Note: the PDK is modified. The flow below ran on IHP SG13G2 with a modified .lib file, in which the cells' delays, pin capacitances and power were randomly rescaled. The results are therefore not those of the original IHP SG13G2. The other PDK files (.lef, .gds, wire RC) are unchanged.

--- config.mk ---
export PLATFORM = ihp-sg13g2
export DESIGN_NAME = pipeline_stall_ctrl
export DESIGN_NICKNAME = d
export VERILOG_FILES = /design/src/rtl/pipeline_ctrl_pkg.sv /design/src/rtl/stall_perf_counters.sv /design/src/rtl/pipeline_stall_ctrl.sv
export SDC_FILE = /design/constraint.sdc
export NUM_CORES = 1
export LEC_CHECK = 0
export BUFFER_PORTS_ARGS = -buffer_cell sg13g2_buf_2
export CORE_MARGIN = 30
export CORE_UTILIZATION = 32
export CTS_BUF_LIST = sg13g2_buf_4
export CTS_CLUSTER_DIAMETER = 100
export DETAILED_ROUTE_END_ITERATION = 8
export LIB_FILES = /design/modified/sg13g2_stdcell_typ_1p20V_25C.lib
export PLACE_DENSITY = 0.84
export RECOVER_POWER = 50
export SLEW_MARGIN = 25
export SYNTH_ARGS = -nofsm -noshare
export SYNTH_HDL_FRONTEND = slang
export SYNTH_SLANG_ARGS = --single-unit
export TNS_END_PERCENT = 1
--- constraint.sdc ---
create_clock -name clk -period 1 [get_ports clk]
set_input_delay 0.2 -clock clk [delete_from_list [all_inputs] [get_ports clk]]
set_output_delay 0.2 -clock clk [all_outputs]
set_load 0.02 [all_outputs]
--- src/rtl/pipeline_ctrl_pkg.sv ---
// Shared definitions for the pipeline stall/flush sequencer: FSM state encoding
// and the architectural zero register index.
package pipeline_ctrl_pkg;

  typedef enum logic [1:0] {
    RUN      = 2'd0,
    MDU_WAIT = 2'd1,
    MEM_WAIT = 2'd2
  } ctrl_state_e;

  localparam logic [4:0] REG_X0 = 5'd0;

endpackage

--- src/rtl/stall_perf_counters.sv ---
// Wrapping event counters for stall cycles, honoured branch flushes and bubble
// injects. Only compiled when PERF_COUNTERS_EN is defined.
`ifdef PERF_COUNTERS_EN
module stall_perf_counters #(
  parameter int PERF_W = 32
) (
  input  logic              clk_i,
  input  logic              rst_n_i,
  input  logic              stall_i,
  input  logic              flush_i,
  input  logic              bubble_i,
  output logic [PERF_W-1:0] stall_cnt_o,
  output logic [PERF_W-1:0] flush_cnt_o,
  output logic [PERF_W-1:0] bubble_cnt_o
);

  logic [PERF_W-1:0] stall_cnt_q, stall_cnt_d;
  logic [PERF_W-1:0] flush_cnt_q, flush_cnt_d;
  logic [PERF_W-1:0] bubble_cnt_q, bubble_cnt_d;

  always_comb begin
    stall_cnt_d  = stall_i  ? stall_cnt_q  + PERF_W'(1) : stall_cnt_q;
    flush_cnt_d  = flush_i  ? flush_cnt_q  + PERF_W'(1) : flush_cnt_q;
    bubble_cnt_d = bubble_i ? bubble_cnt_q + PERF_W'(1) : bubble_cnt_q;
  end

  always_ff @(posedge clk_i or negedge rst_n_i) begin
    if (!rst_n_i) begin
      stall_cnt_q  <= '0;
      flush_cnt_q  <= '0;
      bubble_cnt_q <= '0;
    end else begin
      stall_cnt_q  <= stall_cnt_d;
      flush_cnt_q  <= flush_cnt_d;
      bubble_cnt_q <= bubble_cnt_d;
    end
  end

  assign stall_cnt_o  = stall_cnt_q;
  assign flush_cnt_o  = flush_cnt_q;
  assign bubble_cnt_o = bubble_cnt_q;

endmodule
`endif

--- src/rtl/pipeline_stall_ctrl.sv ---
// Central stall/flush sequencer for the 5-stage pipeline (Mealy outputs).
// Optional event counters are built when PERF_COUNTERS_EN is defined.
module pipeline_stall_ctrl #(
  parameter int PERF_W = 32
) (
  input  logic              clk,
  input  logic              rst_n,
  input  logic              id_ex_mem_read,
  input  logic [4:0]        id_ex_rd,
  input  logic [4:0]        if_id_rs1,
  input  logic [4:0]        if_id_rs2,
  input  logic              branch_taken,
  input  logic              mdu_start,
  input  logic              mdu_done,
  input  logic              dmem_req,
  input  logic              dmem_ready,
  output logic              pc_write,
  output logic              if_id_write,
  output logic              id_ex_write,
  output logic              ex_mem_write,
  output logic              control_mux,
  output logic              ex_bubble,
  output logic              mem_bubble,
  output logic              if_id_flush,
  output logic              id_ex_flush,
  output logic [PERF_W-1:0] perf_stall_cnt,
  output logic [PERF_W-1:0] perf_flush_cnt,
  output logic [PERF_W-1:0] perf_bubble_cnt
);
  import pipeline_ctrl_pkg::*;

  ctrl_state_e state_q, state_d, eff_state;
  logic        pending_q, pending_d;
  logic        mem_stall, mdu_stall, load_use, branch_ok;

  // Leaving MEM_WAIT, the cycle behaves as the state being resumed.
  always_comb begin
    eff_state = state_q;
    if (state_q == MEM_WAIT) begin
      eff_state = pending_q ? MDU_WAIT : RUN;
    end
    mem_stall = dmem_req & ~dmem_ready;
    mdu_stall = ~mem_stall & ~mdu_done &
                ((eff_state == MDU_WAIT) | ((eff_state == RUN) & mdu_start));
    load_use  = id_ex_mem_read & (id_ex_rd != REG_X0) &
                ((id_ex_rd == if_id_rs1) | (id_ex_rd == if_id_rs2));
    branch_ok = branch_taken & ~mem_stall & ~mdu_stall;
  end

  always_comb begin
    state_d   = state_q;
    pending_d = pending_q;
    if (mem_stall) begin
      state_d = MEM_WAIT;
      if ((state_q == MDU_WAIT) || ((state_q == RUN) && mdu_start && !mdu_done)) begin
        pending_d = 1'b1;
      end
    end else begin
      pending_d = 1'b0;
      state_d   = mdu_stall ? MDU_WAIT : RUN;
    end
  end

  always_ff @(posedge clk or negedge rst_n) begin
    if (!rst_n) begin
      state_q   <= RUN;
      pending_q <= 1'b0;
    end else begin
      state_q   <= state_d;
      pending_q <= pending_d;
    end
  end

  always_comb begin
    pc_write     = 1'b1;
    if_id_write  = 1'b1;
    id_ex_write  = 1'b1;
    ex_mem_write = 1'b1;
    control_mux  = 1'b0;
    ex_bubble    = 1'b0;
    mem_bubble   = 1'b0;
    if_id_flush  = 1'b0;
    id_ex_flush  = 1'b0;
    if (mem_stall) begin
      pc_write     = 1'b0;
      if_id_write  = 1'b0;
      id_ex_write  = 1'b0;
      ex_mem_write = 1'b0;
      mem_bubble   = 1'b1;
    end else if (mdu_stall) begin
      pc_write     = 1'b0;
      if_id_write  = 1'b0;
      id_ex_write  = 1'b0;
      ex_mem_write = 1'b0;
      ex_bubble    = 1'b1;
    end else if (branch_ok) begin
      // Flushed instructions make any load-use hazard in ID moot.
      if_id_flush = 1'b1;
      id_ex_flush = 1'b1;
    end else if (load_use) begin
      pc_write    = 1'b0;
      if_id_write = 1'b0;
      control_mux = 1'b1;
    end
  end

`ifdef PERF_COUNTERS_EN
  logic any_stall, any_bubble;

  assign any_stall  = ~(pc_write & if_id_write & id_ex_write & ex_mem_write);
  assign any_bubble = control_mux | ex_bubble | mem_bubble;

  stall_perf_counters #(
    .PERF_W(PERF_W)
  ) u_perf (
    .clk_i       (clk),
    .rst_n_i     (rst_n),
    .stall_i     (any_stall),
    .flush_i     (branch_ok),
    .bubble_i    (any_bubble),
    .stall_cnt_o (perf_stall_cnt),
    .flush_cnt_o (perf_flush_cnt),
    .bubble_cnt_o(perf_bubble_cnt)
  );
`else
  assign perf_stall_cnt  = '0;
  assign perf_flush_cnt  = '0;
  assign perf_bubble_cnt = '0;
`endif

endmodule

--- ihp-sg13g2_excerpts/config.mk ---
# Excerpt of ihp-sg13g2/config.mk
# The design's config.mk overrides what is set with ?=.
export DONT_USE_CELLS += \
sg13g2_lgcp_1 \
sg13g2_sighold \
sg13g2_slgcp_1 \
sg13g2_dfrbp_2
export IO_PLACER_V ?= Metal2
export IO_PLACER_H ?= Metal3
export MIN_ROUTING_LAYER    ?= Metal2
export MAX_ROUTING_LAYER    ?= Metal5
--- ihp-sg13g2_excerpts/tech.lef ---
# Excerpt of ihp-sg13g2/lef/sg13g2_tech.lef
LAYER Metal2
  TYPE ROUTING ;
  DIRECTION VERTICAL ;
  PITCH 0.48 ;
  WIDTH 0.20 ;
END Metal2
LAYER Metal3
  TYPE ROUTING ;
  DIRECTION HORIZONTAL ;
  PITCH 0.42 ;
  WIDTH 0.20 ;
END Metal3
LAYER Metal4
  TYPE ROUTING ;
  DIRECTION VERTICAL ;
  PITCH 0.48 ;
  WIDTH 0.20 ;
END Metal4
LAYER Metal5
  TYPE ROUTING ;
  DIRECTION HORIZONTAL ;
  PITCH 0.42 ;
  WIDTH 0.20 ;
END Metal5
# Excerpt of ihp-sg13g2/lef/sg13g2_stdcell.lef
SITE CoreSite
  CLASS CORE ;
  SIZE 0.48 BY 3.78 ;
END CoreSite
--- ihp-sg13g2_excerpts/setRC.tcl ---
# Excerpt of ihp-sg13g2/setRC.tcl
# Resistance in kohm and capacitance in pF, per um of wire. Final timing uses extracted values instead.
set_layer_rc -layer Metal2 -resistance 2.53519E-03 -capacitance 1.69121E-04
set_layer_rc -layer Metal3 -resistance 1.54329E-03 -capacitance 1.82832E-04
set_layer_rc -layer Metal4 -resistance 6.31424E-04 -capacitance 1.66454E-04
set_layer_rc -layer Metal5 -resistance 6.84051E-04 -capacitance 8.57431E-05
set_wire_rc -signal -resistance 2.07259E-03 -capacitance 1.73072E-04
set_wire_rc -clock -resistance 2.48603E-03 -capacitance 1.44812E-04
--- ihp-sg13g2_excerpts/modified/cells.lib ---
/* modified .lib: these are not the original PDK's values */
/* An excerpt, not the whole library; the values are the modified ones that the flow read. It holds,
   for a selection of cell families, the type with the most total area after synthesis (run 1). It
   also covers part of the worst setup path after layout (run 1). Delay tables are given for some
   arcs of that path, cut to the rows and columns near its slews and loads. Of an arc's conditions,
   only those that set its delay on the path are kept. The other tables are samples, cut to their
   first index points. Everything else is left out. */
/* /design/modified/sg13g2_stdcell_typ_1p20V_25C.lib (modified) */
library (sg13g2_stdcell_typ_1p20V_25C) {
  delay_model : table_lookup;
  capacitive_load_unit (1,pf);
  leakage_power_unit : "1pW";
  time_unit : "1ns";
  voltage_unit : "1V";
  nom_voltage : 1.2;
  power_lut_template (POWER_7x7ds1) {
    variable_1 : input_transition_time;
    variable_2 : total_output_net_capacitance;
  }
  lu_table_template (TIMING_DELAY_7x7ds1) {
    variable_1 : input_net_transition;
    variable_2 : total_output_net_capacitance;
  }
  power_lut_template (passive_POWER_7x1ds1) {
    variable_1 : input_transition_time;
  }
  cell (sg13g2_a21oi_1) {
    area : 9.072;
    cell_leakage_power : 120.201;
    pin (Y) {
      direction : "output";
      function : "!((A1*A2)+B1)";
      max_capacitance : 0.3;
    }
    pin (A1) {
      direction : "input";
      capacitance : 0.00310434;
    }
    pin (A2) {
      direction : "input";
      capacitance : 0.00314097;
    }
    pin (B1) {
      direction : "input";
      capacitance : 0.00296464;
    }
  }
  cell (sg13g2_a221oi_1) {
    area : 14.5152;
    pin (Y) {
      direction : "output";
      function : "!((A1*A2)+(B1*B2)+C1)";
      max_capacitance : 0.3;
      timing () {
        related_pin : "A1";
        timing_sense : negative_unate;
        timing_type : combinational;
        when : "(A2 * B1 * !B2 * !C1)";
        cell_rise (TIMING_DELAY_7x7ds1) {
          index_1 ("0.0186, 0.0966");
          index_2 ("0.001, 0.0234, 0.039");
          values ( \
            "0.11213, 0.322718, 0.467167", \
            "0.141894, 0.35469, 0.499499" \
          );
        }
      }
    }
    pin (A1) {
      direction : "input";
      capacitance : 0.00305555;
    }
    pin (A2) {
      direction : "input";
      capacitance : 0.00309254;
    }
    pin (B1) {
      direction : "input";
      capacitance : 0.00301227;
    }
    pin (B2) {
      direction : "input";
      capacitance : 0.00311121;
    }
    pin (C1) {
      direction : "input";
      capacitance : 0.00294158;
    }
  }
  cell (sg13g2_and2_1) {
    area : 9.072;
    cell_leakage_power : 206.415;
    pin (X) {
      direction : "output";
      function : "(A*B)";
      max_capacitance : 0.3;
      timing () {
        related_pin : "A";
        timing_sense : positive_unate;
        timing_type : combinational;
        cell_rise (TIMING_DELAY_7x7ds1) {
          index_1 ("0.174, 0.3294");
          index_2 ("0.001, 0.0234");
          values ( \
            "0.116023, 0.184489", \
            "0.144982, 0.216278" \
          );
        }
      }
    }
    pin (A) {
      direction : "input";
      capacitance : 0.00277139;
    }
    pin (B) {
      direction : "input";
      capacitance : 0.00276437;
    }
  }
  cell (sg13g2_buf_1) {
    area : 7.2576;
    cell_leakage_power : 161.063;
    pin (X) {
      direction : "output";
      function : "A";
      max_capacitance : 0.3;
      internal_power () {
        related_pin : "A";
        rise_power (POWER_7x7ds1) {
          index_1 ("0.0186, 0.0966");
          index_2 ("0.001, 0.0234");
          values ( \
            "0.00691445, 0.00741055", \
            "0.00658609, 0.00699272" \
          );
        }
      }
    }
    pin (A) {
      direction : "input";
      capacitance : 0.00219549;
    }
  }
  cell (sg13g2_buf_16) {
    area : 45.36;
    pin (X) {
      direction : "output";
      function : "A";
      max_capacitance : 4.8;
      timing () {
        related_pin : "A";
        timing_sense : positive_unate;
        timing_type : combinational;
        cell_fall (TIMING_DELAY_7x7ds1) {
          index_1 ("0.0186, 0.0966");
          index_2 ("0.001, 0.3744, 0.624");
          values ( \
            "0.0599668, 0.123082, 0.157046", \
            "0.0951491, 0.159494, 0.193374" \
          );
        }
      }
    }
    pin (A) {
      direction : "input";
      capacitance : 0.0165384;
    }
  }
  cell (sg13g2_dfrbpq_1) {
    area : 48.9888;
    cell_leakage_power : 602.409;
    pin (Q) {
      direction : "output";
      function : "IQ";
      max_capacitance : 0.3;
      timing () {
        related_pin : "CLK";
        timing_sense : non_unate;
        timing_type : rising_edge;
        cell_rise (TIMING_DELAY_7x7ds1) {
          index_1 ("0.0186, 0.0966");
          index_2 ("0.001, 0.0234");
          values ( \
            "0.137555, 0.194969", \
            "0.170617, 0.228538" \
          );
        }
      }
    }
    pin (CLK) {
      direction : "input";
      capacitance : 0.00324053;
      internal_power () {
        rise_power (passive_POWER_7x1ds1) {
          index_1 ("0.0186, 0.0966, 0.174");
          values ( \
            "0.0144713, 0.0139653, 0.0139998" \
          );
        }
      }
    }
    pin (D) {
      direction : "input";
      capacitance : 0.00166096;
    }
    pin (RESET_B) {
      direction : "input";
      capacitance : 0.00595139;
    }
    ff (IQ,IQN) {
      clear : "RESET_B'";
      clocked_on : "CLK";
      next_state : "D";
    }
  }
  cell (sg13g2_inv_1) {
    area : 5.4432;
    cell_leakage_power : 105.215;
    pin (Y) {
      direction : "output";
      function : "!(A)";
      max_capacitance : 0.3;
      timing () {
        related_pin : "A";
        timing_sense : negative_unate;
        timing_type : combinational;
        cell_rise (TIMING_DELAY_7x7ds1) {
          index_1 ("0.0186, 0.0966");
          index_2 ("0.001, 0.0234");
          values ( \
            "0.0164518, 0.0679175", \
            "0.0318667, 0.101903" \
          );
        }
      }
    }
    pin (A) {
      direction : "input";
      capacitance : 0.00335492;
    }
  }
  cell (sg13g2_nand3_1) {
    area : 9.072;
    cell_leakage_power : 82.8256;
    pin (Y) {
      direction : "output";
      function : "!(A*B*C)";
      max_capacitance : 0.3;
      timing () {
        related_pin : "B";
        timing_sense : negative_unate;
        timing_type : combinational;
        cell_fall (TIMING_DELAY_7x7ds1) {
          index_1 ("0.0186, 0.0966");
          index_2 ("0.001, 0.0234");
          values ( \
            "0.0357209, 0.126391", \
            "0.0531316, 0.149454" \
          );
        }
      }
    }
    pin (A) {
      direction : "input";
      capacitance : 0.00328294;
    }
    pin (B) {
      direction : "input";
      capacitance : 0.00343082;
    }
    pin (C) {
      direction : "input";
      capacitance : 0.00339625;
    }
  }
  cell (sg13g2_nor3_2) {
    area : 16.3296;
    cell_leakage_power : 168.996;
    pin (Y) {
      direction : "output";
      function : "!(A+B+C)";
      max_capacitance : 0.6;
      timing () {
        related_pin : "A";
        timing_sense : negative_unate;
        timing_type : combinational;
        cell_rise (TIMING_DELAY_7x7ds1) {
          index_1 ("0.0186, 0.0966, 0.174");
          index_2 ("0.001, 0.0468");
          values ( \
            "0.0781988, 0.307455", \
            "0.106277, 0.338096", \
            "0.122948, 0.362441" \
          );
        }
      }
    }
    pin (A) {
      direction : "input";
      capacitance : 0.00656605;
    }
    pin (B) {
      direction : "input";
      capacitance : 0.00655705;
    }
    pin (C) {
      direction : "input";
      capacitance : 0.00635191;
    }
  }
  cell (sg13g2_o21ai_1) {
    area : 9.072;
    cell_leakage_power : 159.566;
    pin (Y) {
      direction : "output";
      function : "!((A1+A2)*B1)";
      max_capacitance : 0.3;
      timing () {
        related_pin : "A1";
        timing_sense : negative_unate;
        timing_type : combinational;
        cell_rise (TIMING_DELAY_7x7ds1) {
          index_1 ("0.0186, 0.0966");
          index_2 ("0.001, 0.0234");
          values ( \
            "0.0447838, 0.14983", \
            "0.0638834, 0.171541" \
          );
        }
      }
    }
    pin (A1) {
      direction : "input";
      capacitance : 0.00343898;
    }
    pin (A2) {
      direction : "input";
      capacitance : 0.00340741;
    }
    pin (B1) {
      direction : "input";
      capacitance : 0.00327382;
    }
  }
  cell (sg13g2_tielo) {
    area : 7.2576;
    cell_leakage_power : 75.2024;
    pin (L_LO) {
      direction : "output";
      function : "0";
    }
  }
  cell (sg13g2_xor2_1) {
    area : 14.5152;
    cell_leakage_power : 210.691;
    pin (X) {
      direction : "output";
      function : "(A^B)";
      max_capacitance : 0.3;
      timing () {
        related_pin : "A";
        timing_sense : positive_unate;
        timing_type : combinational;
        when : "!B";
        cell_fall (TIMING_DELAY_7x7ds1) {
          index_1 ("0.0186, 0.0966, 0.174");
          index_2 ("0.001, 0.0234");
          values ( \
            "0.063113, 0.107417", \
            "0.083939, 0.128973", \
            "0.0979366, 0.144218" \
          );
        }
      }
      internal_power () {
        related_pin : "B";
        rise_power (POWER_7x7ds1) {
          index_1 ("0.0186, 0.0966, 0.174");
          index_2 ("0.001, 0.0234");
          values ( \
            "0.00660518, 0.00621598", \
            "0.00595742, 0.00590582", \
            "0.00581274, 0.00583243" \
          );
        }
      }
    }
    pin (A) {
      direction : "input";
      capacitance : 0.00540055;
    }
    pin (B) {
      direction : "input";
      capacitance : 0.00482747;
    }
  }
}
# results with the modified .lib
# --- Cells and area after synthesis (run 1), for the excerpt's cell types ---
synth_cells_by_type:
  columns: ["cell_type", "n", "area_um2"]
  rows:
  - ["buf_1", 99, 718.5]
  - ["dfrbpq_1", 3, 147.0]
  - ["xor2_1", 6, 87.1]
  - ["nor3_2", 2, 32.7]
  - ["a21oi_1", 2, 18.1]
  - ["and2_1", 2, 18.1]
  - ["nand3_1", 2, 18.1]
  - ["o21ai_1", 2, 18.1]
  - ["inv_1", 3, 16.3]
  - ["a221oi_1", 1, 14.5]
  - ["tielo", 1, 7.3]
  - ["types not in the excerpt (7)", 12, 136.1]
  - ["total", 135, 1232.0]

# --- Worst setup path after layout (run 1), arc by arc ---
# Loads are pin plus wire capacitance. Wire resistance can move a delay away from a plain table lookup.
layout_launch:
  path_type: "input port to output port"
  input_arrival_ns: 0.2000
layout_arcs:
  columns: ["cell_type", "arc", "edge_in_out", "input_wire_delay_ns", "input_slew_ns", "load_cap_pF", "cell_delay_ns"]
  rows:
  - ["buf_16", "A -> X", "fall -> fall", 0.0004, 0.0009, 0.0066, 0.0529]
  - ["xor2_1", "A -> X", "fall -> fall", 0.0000, 0.0159, 0.0073, 0.0748]
  - ["nor3_2", "A -> Y", "fall -> rise", 0.0001, 0.0432, 0.0070, 0.1174]
  - ["nand3_1", "B -> Y", "rise -> fall", 0.0001, 0.0916, 0.0051, 0.0695]
  - ["a221oi_1", "A1 -> Y", "fall -> rise", 0.0000, 0.0477, 0.0111, 0.2188]
  - ["and2_1", "A -> X", "rise -> rise", 0.0001, 0.2093, 0.0090, 0.1473]
  - ["buf_8", "A -> X", "rise -> rise", 0.0000, 0.0515, 0.0263, 0.0775]
layout_path_end:
  arrival_ns: 0.9596
  required_time_ns: 0.8000
  slack_ns: -0.1596

# results with the modified .lib
==> results of run 1 <==
[worst max path at each step]
stage / from / endpoint / slack (ns) / depth (start not counted)
CTS: if_id_rs1[4] / control_mux / -0.18 / 7
detailed placement: id_ex_rd[1] / control_mux / -0.19 / 7
finish: if_id_rs1[4] / control_mux / -0.16 / 7
global placement: id_ex_rd[1] / control_mux / -0.17 / 7
global route: state_q[1]$_DFF_PN0_ / pc_write / -0.23 / 5
floorplan: mdu_start / pc_write / -0.13 / 5
[registers in the layout, indices dropped and copies added, names as in the netlist]
| register | cells |
|---|---|
| pending_q | 1 |
| state_q | 2 |
[critical path, cell delays in order]
cell      delay, ns
buf_16         0.05
xor2_1         0.07
nor3_2         0.12
nand3_1        0.07
a221oi_1       0.22
and2_1         0.15
buf_8          0.08
[cells by family after synthesis]
group	after synthesis
AND/OR/NAND/NOR	13
AO/OA/AOI/OAI	6
flip-flops	3
XOR/XNOR	10
buffers and inverters	102
other	1
[metrics by stage]
stage | area [sq um] | hold WS [ns]
floorplan | 1930 | 0.247
global placement | 1530 | 0.264
detailed placement | 1530 | 0.264
CTS | 1660 | 0.205
global route | 1680 | 0.205
finish | 1680 | 0.204
[power groups by stage]
| stage | clock (W) | sequential [W] | combinational, W |
|---|---|---|---|
| after floorplan | 0 | 0.000227 | 0.000294 |
| after global placement | 0 | 0.000227 | 0.000276 |
| after detailed placement | 0 | 0.000227 | 0.000278 |
| after CTS | 0.000178 | 0.000225 | 0.000293 |
| after global routing | 0.000190 | 0.000226 | 0.000355 |
| final | 0.000174 | 0.000225 | 0.000328 |
[what timing repair did]
item | in CTS | in global routing
setup buffers | 0 | 2
hold buffers | 0 | 0
gates resized for setup | 5 | 0
hold endpoints to repair | 0 | 0
pin swaps | 7 | 1
gates cloned | 0 | 0
endpoints found under the setup margin | 7 | 8
[final cells by class]
| cell class | instances | share of cell area [%] |
|---|---|---|
| clock inverters | 1 | 0.325 |
| clock buffers | 3 | 2.60 |
| multi-input cells | 29 | 20.9 |
| inverters | 3 | 0.974 |
| flip-flops and latches | 3 | 8.77 |
| repair buffers | 39 | 24.9 |
| tie cells | 96 | 41.6 |
[per-layer routing]
layer,wire length [um],vias up,share of wire (%)
Metal5,0,-,0
Metal4,43,0,0.78
Metal3,2560,4,47
Metal2,2880,200,53
Metal1,-,301,-
[cell usage after synthesis]
| cell | number | share of area (%) |
|---|---|---|
| buf_1 | 99 | 58 |
| xor2_1 | 6 | 7.1 |
| xnor2_1 | 4 | 4.7 |
| dfrbpq_1 | 3 | 12 |
| inv_1 | 3 | 1.3 |
| a21oi_1 | 2 | 1.5 |
| and2_1 | 2 | 1.5 |
| nand3_1 | 2 | 1.5 |
| nor2_1 | 2 | 1.2 |
| nor2b_1 | 2 | 1.5 |
| nor3_2 | 2 | 2.7 |
| o21ai_1 | 2 | 1.5 |
| a21o_1 | 1 | 1.0 |
| a221oi_1 | 1 | 1.2 |
| nand2b_1 | 1 | 0.74 |
| nor2b_2 | 1 | 1.0 |
| nor4_1 | 1 | 0.88 |
| tielo | 1 | 0.59 |
==> impl_results.md, run 1 <==
- Register area share after synthesis: 11.9%
- Placed Cells: 168
- Mapped Cells: 135
- Status: finished, violations left
- Measured slew at the worst slew-check pin: 0.209 ns
- Hold Path Sink: state_q[1]$_DFF_PN0_
- Syn Area/Cell: 9.13 sq um
- Core area: 0.00372 sq mm
- Compound-cell area share of the yosys netlist: 5.15%
- Reg clk slew, reported paths: 0.03 ns
- Metal2 Use GR: 11.6%
- R2r endpoint: state_q[0]$_DFF_PN0_
- Layout Cells excl Fill: 174
- Critical path type: primary input to output pin
- Pleak: 173 nW
- Max-fanout violation count: 0
- Num CTS Buffers: 3
- Arrival time of the worst setup path: 0.96 ns
- Die height: 122 um
- Num ports: 128
- Dpl hpwl: 5.24 mm
- Hold path start: dmem_ready
- FF+latch area: 147 sq um
- Sequential share of power: 31.0%
- XOR/XNOR Fraction of Synth Area: 11.8%
- Max VDD drop: 5070 uV
- Final Core Density: 45.1%
- Synth warn: 1
- TAP cells: 0
- Skew final: 0.000174 ns
- Setup violations, final: 7
- Setup TNS: -0.799 ns
- Clock share of power: 23.9%
- Via density: 2.90
- Initial DRC count: 25
- Largest family of logic cells by synthesized area: buffers and inverters
- Startpoint Class: primary input
- GRT overflow: 0
- Layout net count: 198
- Die ar.: 0.0149 sq mm
- Critical path fanouts, max: 2
- IO buf count: 31
- Violated checks: negative setup slack
- Post-synthesis mux area share: 0%
- Switching power: 0.000278 W
- Fin worst setup slack: -0.160 ns
- Most common cell after layout, fill and taps aside: tielo
- Area of the multi-input gates: 350 sq um
- Initial antenna violation count: 0
- Global placer's final weighted congestion: 0.620
- Antenna-violating nets left: 0
- Clk sinks: 3
- First-pass GRT wire length: 6.39 mm
- Int Power: 0.000450 W
- Worst EP required: 0.80 ns
- Hold Crit Class: primary input to flop
- Switching Fraction: 38.2%
- Vias in the first global route: 560
- Row count: 16
- Tot GR Track Use: 4.66%
- Distinct cells, synth: 18
- H-tree depth: 1
- Critical Path End Type: output pin
- TritonRoute pass-1 iters: 4
- Final min period: 1.16 ns
- RSZ-0062 raised after global routing: yes
- Cell area power density: 434 mW/mm^2
- Flops & latches, synth: 3
- # fillers: 250
- Syn-to-layout area delta: 36.1%
- Final Cycle Share: 116%
- Max cap viols: 0
- Die width: 122 um
- GR Util Metal4: 0%
- GRT Metal3 Usage: 7.52%
- R2r startpoint: state_q[1]$_DFF_PN0_
- Clock latency on the worst-skew pair: 0.14 ns
- Root buffer cell: buf_4
- Design Power: 0.000728 W
- Ant diodes: 0
- Worst Reg-to-Reg Cells: 4
- CTS tree: done
- Combinational power share: 45.1%
- Largest net degree at the start of global routing: 6
- Flop2flop setup slack: 0.41 ns
- Routed wire per std cell: 31.5 um
- Drt drc: 0
- Most frequent cells in the layout: tielo (96), buf_2 (26), buf_1 (9)
- Syn Std Cell Area: 0.00123 sq mm
- Worst rel slew slack: 91.7%
- Pre-CTS setup slack: -0.186 ns
- DRT Wirelength: 5.49 mm
- Max-slew violations: 0
- Initial core utilization: 33.2%
- Fmax: 862 MHz
- Worst Hold Path Cells: 2
- Grt peak-use layer: Metal2
- Final Hold Vio Count: 0
- Simple-gate portion of the synthesized area: 10.9%
- Share of layout cells above drive strength 1: 21.8%
- Max clock buf depth: 2
- Total number of vias: 505
No activity file was read; power rests on OpenSTA's default activity.
==> run 2: changes to the inputs <==
--- a/config.mk
+++ b/config.mk
@@ -12,9 +12,9 @@
 export CTS_CLUSTER_DIAMETER = 100
 export DETAILED_ROUTE_END_ITERATION = 8
 export LIB_FILES = /design/modified/sg13g2_stdcell_typ_1p20V_25C.lib
-export PLACE_DENSITY = 0.84
+export PLACE_DENSITY = 0.94
 export RECOVER_POWER = 50
-export SLEW_MARGIN = 25
+export SLEW_MARGIN = 20
 export SYNTH_ARGS = -nofsm -noshare
 export SYNTH_HDL_FRONTEND = slang
 export SYNTH_SLANG_ARGS = --single-unit
==> constraint.sdc (replaced) <==
create_clock -name clk -period 1.1 [get_ports clk]
set_input_delay 0.22 -clock clk [delete_from_list [all_inputs] [get_ports clk]]
set_output_delay 0.22 -clock clk [all_outputs]
set_load 0.02 [all_outputs]
# results with the modified .lib
==> run 2 against run 1 <==
Against the previous run: setup slack better by 0.031 ns; critical path type unchanged; critical path depth increased by 1; critical endpoint is now if_id_write; the run still ends with negative setup slack unresolved; power fell by 7.3%; highest routed layer unchanged; sequential cell count unchanged.
==> impl_results.md, run 2 (synthesis gave the netlist of run 1 again) <==
- Measured slew at the worst slew-check pin: 0.172 ns (-0.0376 ns)
- Final Hold Vio Count: 0 (unchanged)
- RSZ-0062 raised after global routing: yes
- Worst EP required: 0.88 ns (+0.08 ns)
- Antenna-violating nets left: 0 (unchanged)
- Placed Cells: 168 (unchanged)
- Max cap viols: 0 (unchanged)
- Layout net count: 197 (-0.51%)
- Clk sinks: 3 (unchanged)
- Drt drc: 0 (unchanged)
- Syn-to-layout area delta: 37.8%
- Hold buffers post-CTS: 0 (unchanged)
- Vias in the first global route: 581 (+3.8%)
- GRT overflow: 0 (unchanged)
- Hold Crit Class: primary input to flop
- Largest net degree at the start of global routing: 6 (unchanged)
- Die ar.: 0.0149 sq mm (unchanged)
- Routed wire per std cell: 32.1 um (+1.9%)
- Largest register FFs: 2 (unchanged)
- Worst Hold Path Cells: 2 (unchanged)
- Max-fanout violation count: 0 (unchanged)
- Clock share of power: 23.6% (-0.3 points)
- Critical path fanouts, max: 2 (unchanged)
- IO buf count: 31 (unchanged)
- Max stage delay cell, worst path: a221oi_1
- Fmax: 814 MHz
- Critical Path Max Stage Delay: 0.19 ns (-0.03 ns)
- CP Buf/Inv Count: 3 (+1)
- Largest regs: state_q (2), pending_q (1)
- Total number of vias: 537 (+6.3%)
- Critical path depth: 8 (+1)
- Largest Register: state_q
- Die width: 122 um (unchanged)
- Pleak: 169 nW (-2.0%)
- Delay-heaviest family, CP: buffers and inverters
- Worst path cell trace: buf_16, xor2_1, nor3_2, nand3_1, a221oi_1, buf_1, nor2b_2, buf_8
- Switching power: 0.000254 W (-8.6%)
- Status: finished, violations left
- Most frequent cells in the layout: tielo (96), buf_2 (24), buf_1 (8)
- Layout Cells excl Fill: 173 (-0.57%)
- TAP cells: 0 (unchanged)
- Critical Path End Type: output pin
- Global placer's final weighted congestion: 0.612 (-1.3%)
- Fin worst setup slack: -0.129 ns (+0.0307 ns)
- Sequential share of power: 30.4% (-0.6 points)
- Reg clk slew, reported paths: 0.03 ns (about the same)
- Num ports: 128 (unchanged)
- Via density: 3.10 (+7.0%)
- Root buffer cell: buf_4
- Worst rel slew slack: 93.2% (+1.5 points)
- Startpoint Class: primary input
- Initial DRC count: 38 (+52%)
- Int Power: 0.000421 W (-6.5%)
- Violated checks: negative setup slack
- Combinational power share: 46.0% (+0.9 points)
- H-tree depth: 1 (unchanged)
- Max clock buf depth: 2 (unchanged)
- Num CTS Buffers: 3 (unchanged)
- TritonRoute pass-1 iters: 2 (-2)
- Critical path type: primary input to output pin
- DRT Wirelength: 5.56 mm (+1.3%)
- Setup violations, final: 5 (-2)
- # fillers: 251 (+0.40%)
- Row count: 16 (unchanged)
- Clock latency on the worst-skew pair: 0.14 ns (about the same)
- Initial antenna violation count: 0 (unchanged)
- Arrival time of the worst setup path: 1.01 ns (+0.05 ns)
- Die height: 122 um (unchanged)
- First-pass GRT wire length: 6.38 mm (-0.22%)
- Cell area power density: 397 mW/mm^2 (-8.5%)
- Pre-CTS setup slack: -0.137 ns (+0.0487 ns)
- Skew final: 0.000181 ns (+0.00000741 ns)
- Initial core utilization: 33.2% (unchanged)
- Switching Fraction: 37.6% (-0.53 points)
- CTS tree: done
- Share of layout cells above drive strength 1: 22.0% (+0.13 points)
- Tot GR Track Use: 4.61% (-0.049 points)
- Worst Reg-to-Reg Cells: 4 (unchanged)
- Final min period: 1.23 ns
- Final Cycle Share: 112%
- Most common cell after layout, fill and taps aside: tielo
- Ant diodes: 0 (unchanged)
- Max VDD drop: 4920 uV (-3.0%)
- Max-slew violations: 0 (unchanged)
- Dpl hpwl: 5.20 mm (-0.74%)
- Core area: 0.00372 sq mm (unchanged)
[run 2: changes by cell type in the layout (fill, tap and decap cells not counted), sizes merged]
cell / previous run / this run
buf: 42 / 41
[run 2: power groups by stage]
stage	Clock, W	Combinational, W	Sequential, W
after floorplan	0	0.000267	0.000206
after global placement	0	0.000251	0.000206
after detailed placement	0	0.000252	0.000206
after CTS	0.000163	0.000253	0.000205
after global routing	0.000172	0.000335	0.000206
final	0.000159	0.000310	0.000205
[run 2: layout make-up]
type	count	area, sq um	share of cell area, %
Multi-Input combinational cell	29	350	20.6
Clock inverter	1	5.44	0.321
Sequential cell	3	147	8.65
Tie cell	96	697	41.0
Clock buffer	3	43.5	2.56
Inverter	3	16.3	0.962
Timing Repair Buffer	38	439	25.9
[run 2: path summary, 6_finish.rpt]
check | from | endpoint | slack (ns)
max | if_id_rs1[1] | if_id_write | -0.13
min in group asynchronous | rst_n | state_q[1]$_DFF_PN0_ | 0.28
min | dmem_ready | state_q[1]$_DFF_PN0_ | 0.23
min reg2reg | pending_q$_DFFE_PN0P_ | pending_q$_DFFE_PN0P_ | 0.27
max reg2reg | state_q[1]$_DFF_PN0_ | state_q[0]$_DFF_PN0_ | 0.51
max in group asynchronous | rst_n | pending_q$_DFFE_PN0P_ | 0.80
[run 2: worst register-to-register path, stage by stage (launching register included)]
cell      delay, ns
dfrbpq_1       0.16
a21o_1         0.12
o21ai_1        0.08
buf_1          0.08
nor2_1         0.04
[run 2: timing repair]
action | in CTS | in global routing
setup buffers | 1 | 0
pin swaps | 3 | 6
setup endpoints to repair | 5 | 5
resized for setup | 0 | 7
[run 2: metal layers]
layer,track usage [%],wire length [um],vias up
Metal3,7.64,2560,4
Metal4,0,6,0
Metal1,-,-,299
Metal5,0,0,-
Metal2,11.2,2990,234
[run 2: per-stage QoR]
| step | setup TNS [ns] | total power [W] | util, % | hold slack, ns | instance area [sq um] |
|---|---|---|---|---|---|
| 6_report | -0.370 | 0.000675 | 45.7 | 0.228 | 1700 |
| 5_1_grt | -0.652 | 0.000712 | 45.7 | 0.225 | 1700 |
| 4_1_cts | -0.333 | 0.000621 | 42.8 | 0.225 | 1590 |
| 3_5_place_dp | -0.299 | 0.000458 | 41.3 | 0.260 | 1530 |
| 3_3_place_gp | -0.214 | 0.000457 | 41.3 | 0.261 | 1530 |
| 2_1_floorplan | -0.102 | 0.000473 | - | 0.247 | 1930 |
==> run 3: changes to the inputs <==
--- a/config.mk
+++ b/config.mk
@@ -5,9 +5,10 @@
 export SDC_FILE = /design/constraint.sdc
 export NUM_CORES = 1
 export LEC_CHECK = 0
+export ABC_AREA = 1
 export BUFFER_PORTS_ARGS = -buffer_cell sg13g2_buf_2
 export CORE_MARGIN = 30
-export CORE_UTILIZATION = 32
+export CORE_UTILIZATION = 34
 export CTS_BUF_LIST = sg13g2_buf_4
 export CTS_CLUSTER_DIAMETER = 100
 export DETAILED_ROUTE_END_ITERATION = 8
# results with the modified .lib
==> run 3 against run 2 <==
Against the previous run: setup slack gained 0.25 ns; area after synthesis grew 11%; critical path type is now flop to output pin; critical path depth grew 3; sequential power is essentially flat; the flow now finishes without violations.
==> impl_results.md, run 3 <==
- Status: complete, no violations
- Max cap viols: 0 (unchanged)
- Metal2 wire length: 2.91 mm (-2.7%)
- Post-CTS Setup Inserts: 0 (-1)
- First-pass GRT wire length: 7.11 mm (+11%)
- Final Cycle Share: 88.7% (-23 points)
- Reg clk slew, reported paths: 0.03 ns (about the same)
- Worst rel slew slack: 95.9% (+2.7 points)
- Critical path type: flop to output pin
- Clk sinks: 3 (unchanged)
- Int Power: 0.000392 W (-6.9%)
- Vias in the first global route: 688 (+18%)
- Ant diodes: 0 (unchanged)
- Placed Cells: 183 (+8.9%)
- Mapped Cells: 156 (+16%)
- Arrival time of the worst setup path: 0.76 ns (-0.25 ns)
- Total number of vias: 555 (+3.4%)
- Share of the synthesized area in the top cell type: 52.4% (-5.9 points)
- Row count: 16 (unchanged)
- Core area: 0.00380 sq mm (+2.3%)
- Placed inst area: 0.00162 sq mm (+5.8%)
- CP startpoint: state_q[0]$_DFF_PN0_
- Max-fanout violation count: 0 (unchanged)
- TAP cells: 0 (unchanged)
- Largest net degree at the start of global routing: 5 (-1)
- Final Hold Vio Count: 0 (unchanged)
- Syn-to-layout area delta: 21.3%
- Sequential share of power: 31.3% (+0.9 points)
- R2r startpoint: state_q[0]$_DFF_PN0_
- Max Used Layer: Metal3
- Clock latency on the worst-skew pair: 0.14 ns (about the same)
- Critical Path Max Stage Delay: 0.18 ns (about the same)
- Most frequent CP cell: nand2_1
- Global placer's final weighted congestion: 0.604 (-1.3%)
- Max-slew violations: 0 (unchanged)
- Distinct cells, synth: 16 (-2)
- Largest regs: state_q (2), pending_q (1)
- Num ports: 128 (unchanged)
- Initial core utilization: 36.1% (+2.9 points)
- CTS tree: done
- DRT Wirelength: 5.49 mm (-1.2%)
- Dpl hpwl: 5.33 mm (+2.6%)
- Synth area leader: buf_1
- Setup TNS: 0 ns (+0.370 ns)
- Setup violations, final: 0 (-5)
- Largest register FFs: 2 (unchanged)
- Synth warn: 1 (unchanged)
- Cell area power density: 394 mW/mm^2 (-0.81%)
- Switching power: 0.000264 W (+3.9%)
- Tot GR Track Use: 4.74% (+0.14 points)
- Register area share after synthesis: 10.7% (-1.2 points)
- Worst path cell trace: nand2_1, nand2b_2, inv_1, nand2_1, nand3_1, nand2_1, inv_2, nand2_2, nand2_2, inv_2, buf_2
- Max clock buf depth: 2 (unchanged)
- Drt drc: 0 (unchanged)
- Root buffer cell: buf_4
- Worst EP required: 0.88 ns (about the same)
- Routed wire per std cell: 29.4 um (-8.6%)
- Most instantiated library cell after synthesis: buf_1
- Num CTS Buffers: 3 (unchanged)
- Final min period: 0.976 ns (-0.253 ns)
- Most common cell after layout, fill and taps aside: tielo
- Startpoint Class: flop
- Initial antenna violation count: 0 (unchanged)
- Routed wl Metal4: 0 um (-100%)
- Most frequent cells in the layout: tielo (96), buf_2 (29), inv_1 (13)
- Die width: 124 um (+1.2%)
- Measured slew at the worst slew-check pin: 0.103 ns (-0.0684 ns)
- Hold buffers post-CTS: 0 (unchanged)
- Share of layout cells above drive strength 1: 21.9% (-0.040 points)
- TritonRoute pass-1 iters: 3 (+1)
- GRT overflow: 0 (unchanged)
- Critical path fanouts, max: 2 (unchanged)
- Critical Path End Type: output pin
- Combinational power share: 44.2% (-1.8 points)
- WHS: 0.263 ns (+0.0357 ns)
- Hold Crit Class: primary input to flop
- Die height: 124 um (+1.2%)
- Design Area, Final: 0.00166 sq mm (-2.0%)
- Antenna-violating nets left: 0 (unchanged)
- Flops & latches, synth: 3 (unchanged)
- Syn Area/Cell: 8.79 sq um (-3.6%)
- RSZ-0062 raised after global routing: no
- Largest Register: state_q
- H-tree depth: 1 (unchanged)
- Metal3 WL post-DR: 2.58 mm (+0.78%)
- Top cells by count, synth: buf_1 (99), inv_1 (11), xnor2_1 (10)
- Hold path start: dmem_req
- IO buf count: 31 (unchanged)
- Skew final: 0.000715 ns (+0.000534 ns)
- Clock share of power: 24.4% (+0.8 points)
- Max VDD drop: 1690 uV (-66%)
- PostCTS Resize Cnt: 0 (unchanged)
- Fmax: 1020 MHz (+26%)
- Die ar.: 0.0153 sq mm (+2.4%)
- Main synth FF type: dfrbpq_1
- Pleak: 176 nW (+4.2%)
- Max stage delay cell, worst path: dfrbpq_1
- Layout net count: 211 (+7.1%)
- Switching Fraction: 40.2% (+2.6 points)
- Initial DRC count: 20 (-47%)
- Via density: 2.97 (-4.4%)
- Syn Std Cell Area: 0.00137 sq mm (+11%)
- Design Power: 0.000656 W (-2.8%)
- Top cells by area, synth: buf_1 (52%), dfrbpq_1 (11%), xnor2_1 (11%), nand2_1 (4.8%), inv_1 (4.4%)
- Layout Cells excl Fill: 187 (+8.1%)
==> run 3: kinds of logic (layout without fill, tap and decap cells) <==
family                 Yosys count  after routing  synth area share [%]
AO/OA/AOI/OAI                    3              3                  1.98
XOR/XNOR                        10             10                  10.6
buffers and inverters          116             52                  60.7
flip-flops                       3              3                  10.7
other                            1             96                 0.529
AND/OR/NAND/NOR                 23             23                  15.5
==> run 3: worst paths after layout <==
check	depth (start not counted)	slack, ns	endpoint
worst max-delay path	11	0.12	if_id_write
worst min-delay path	3	0.26	state_q[1]$_DFF_PN0_
worst max register to register	6	0.64	pending_q$_DFFE_PN0P_
worst min register to register	2	0.27	pending_q$_DFFE_PN0P_
max in group asynchronous	1	0.80	state_q[0]$_DFF_PN0_
min in group asynchronous	1	0.28	pending_q$_DFFE_PN0P_
==> run 3: final cells by class <==
cell class,instances,area (sq um)
Tie cell,96,697
Timing Repair Buffer,31,278
Multi-Input combinational cell,36,381
Clock inverter,1,5.44
Clock buffer,3,43.5
Fill cell,257,2140
Inverter,17,112
Sequential cell,3,147
==> run 3: power by group through the flow <==
stage	Clock [W]	Combinational, W	Sequential [W]
6_report	0.000160	0.000290	0.000206
4_1_cts	0.000163	0.000265	0.000206
3_5_place_dp	0	0.000264	0.000207
2_1_floorplan	0	0.000280	0.000207
5_1_grt	0.000169	0.000319	0.000206
3_3_place_gp	0	0.000261	0.000207
==> run 3: through the flow <==
step | setup slack, ns | util, %
finish | 0.124 | 43.8
global route | 0.0630 | 43.8
CTS | 0.116 | 44.0
detailed placement | 0.160 | 42.7
global placement | 0.166 | 42.7
floorplan | 0.246 | -
==> run 3: worst max-delay path: cells and delay by family (launching register included) <==
| family | cells | cell delay (ns) |
|---|---|---|
| flops | 1 | 0.18 |
| simple gates | 7 | 0.26 |
| buf+inv | 4 | 0.17 |
==> run 3: per-layer routing <==
| layer | vias to the layer above | GRT usage (%) |
|---|---|---|
| Metal5 | - | 0 |
| Metal4 | 0 | 0 |
| Metal3 | 0 | 8.04 |
| Metal2 | 222 | 11.3 |
| Metal1 | 333 | - |
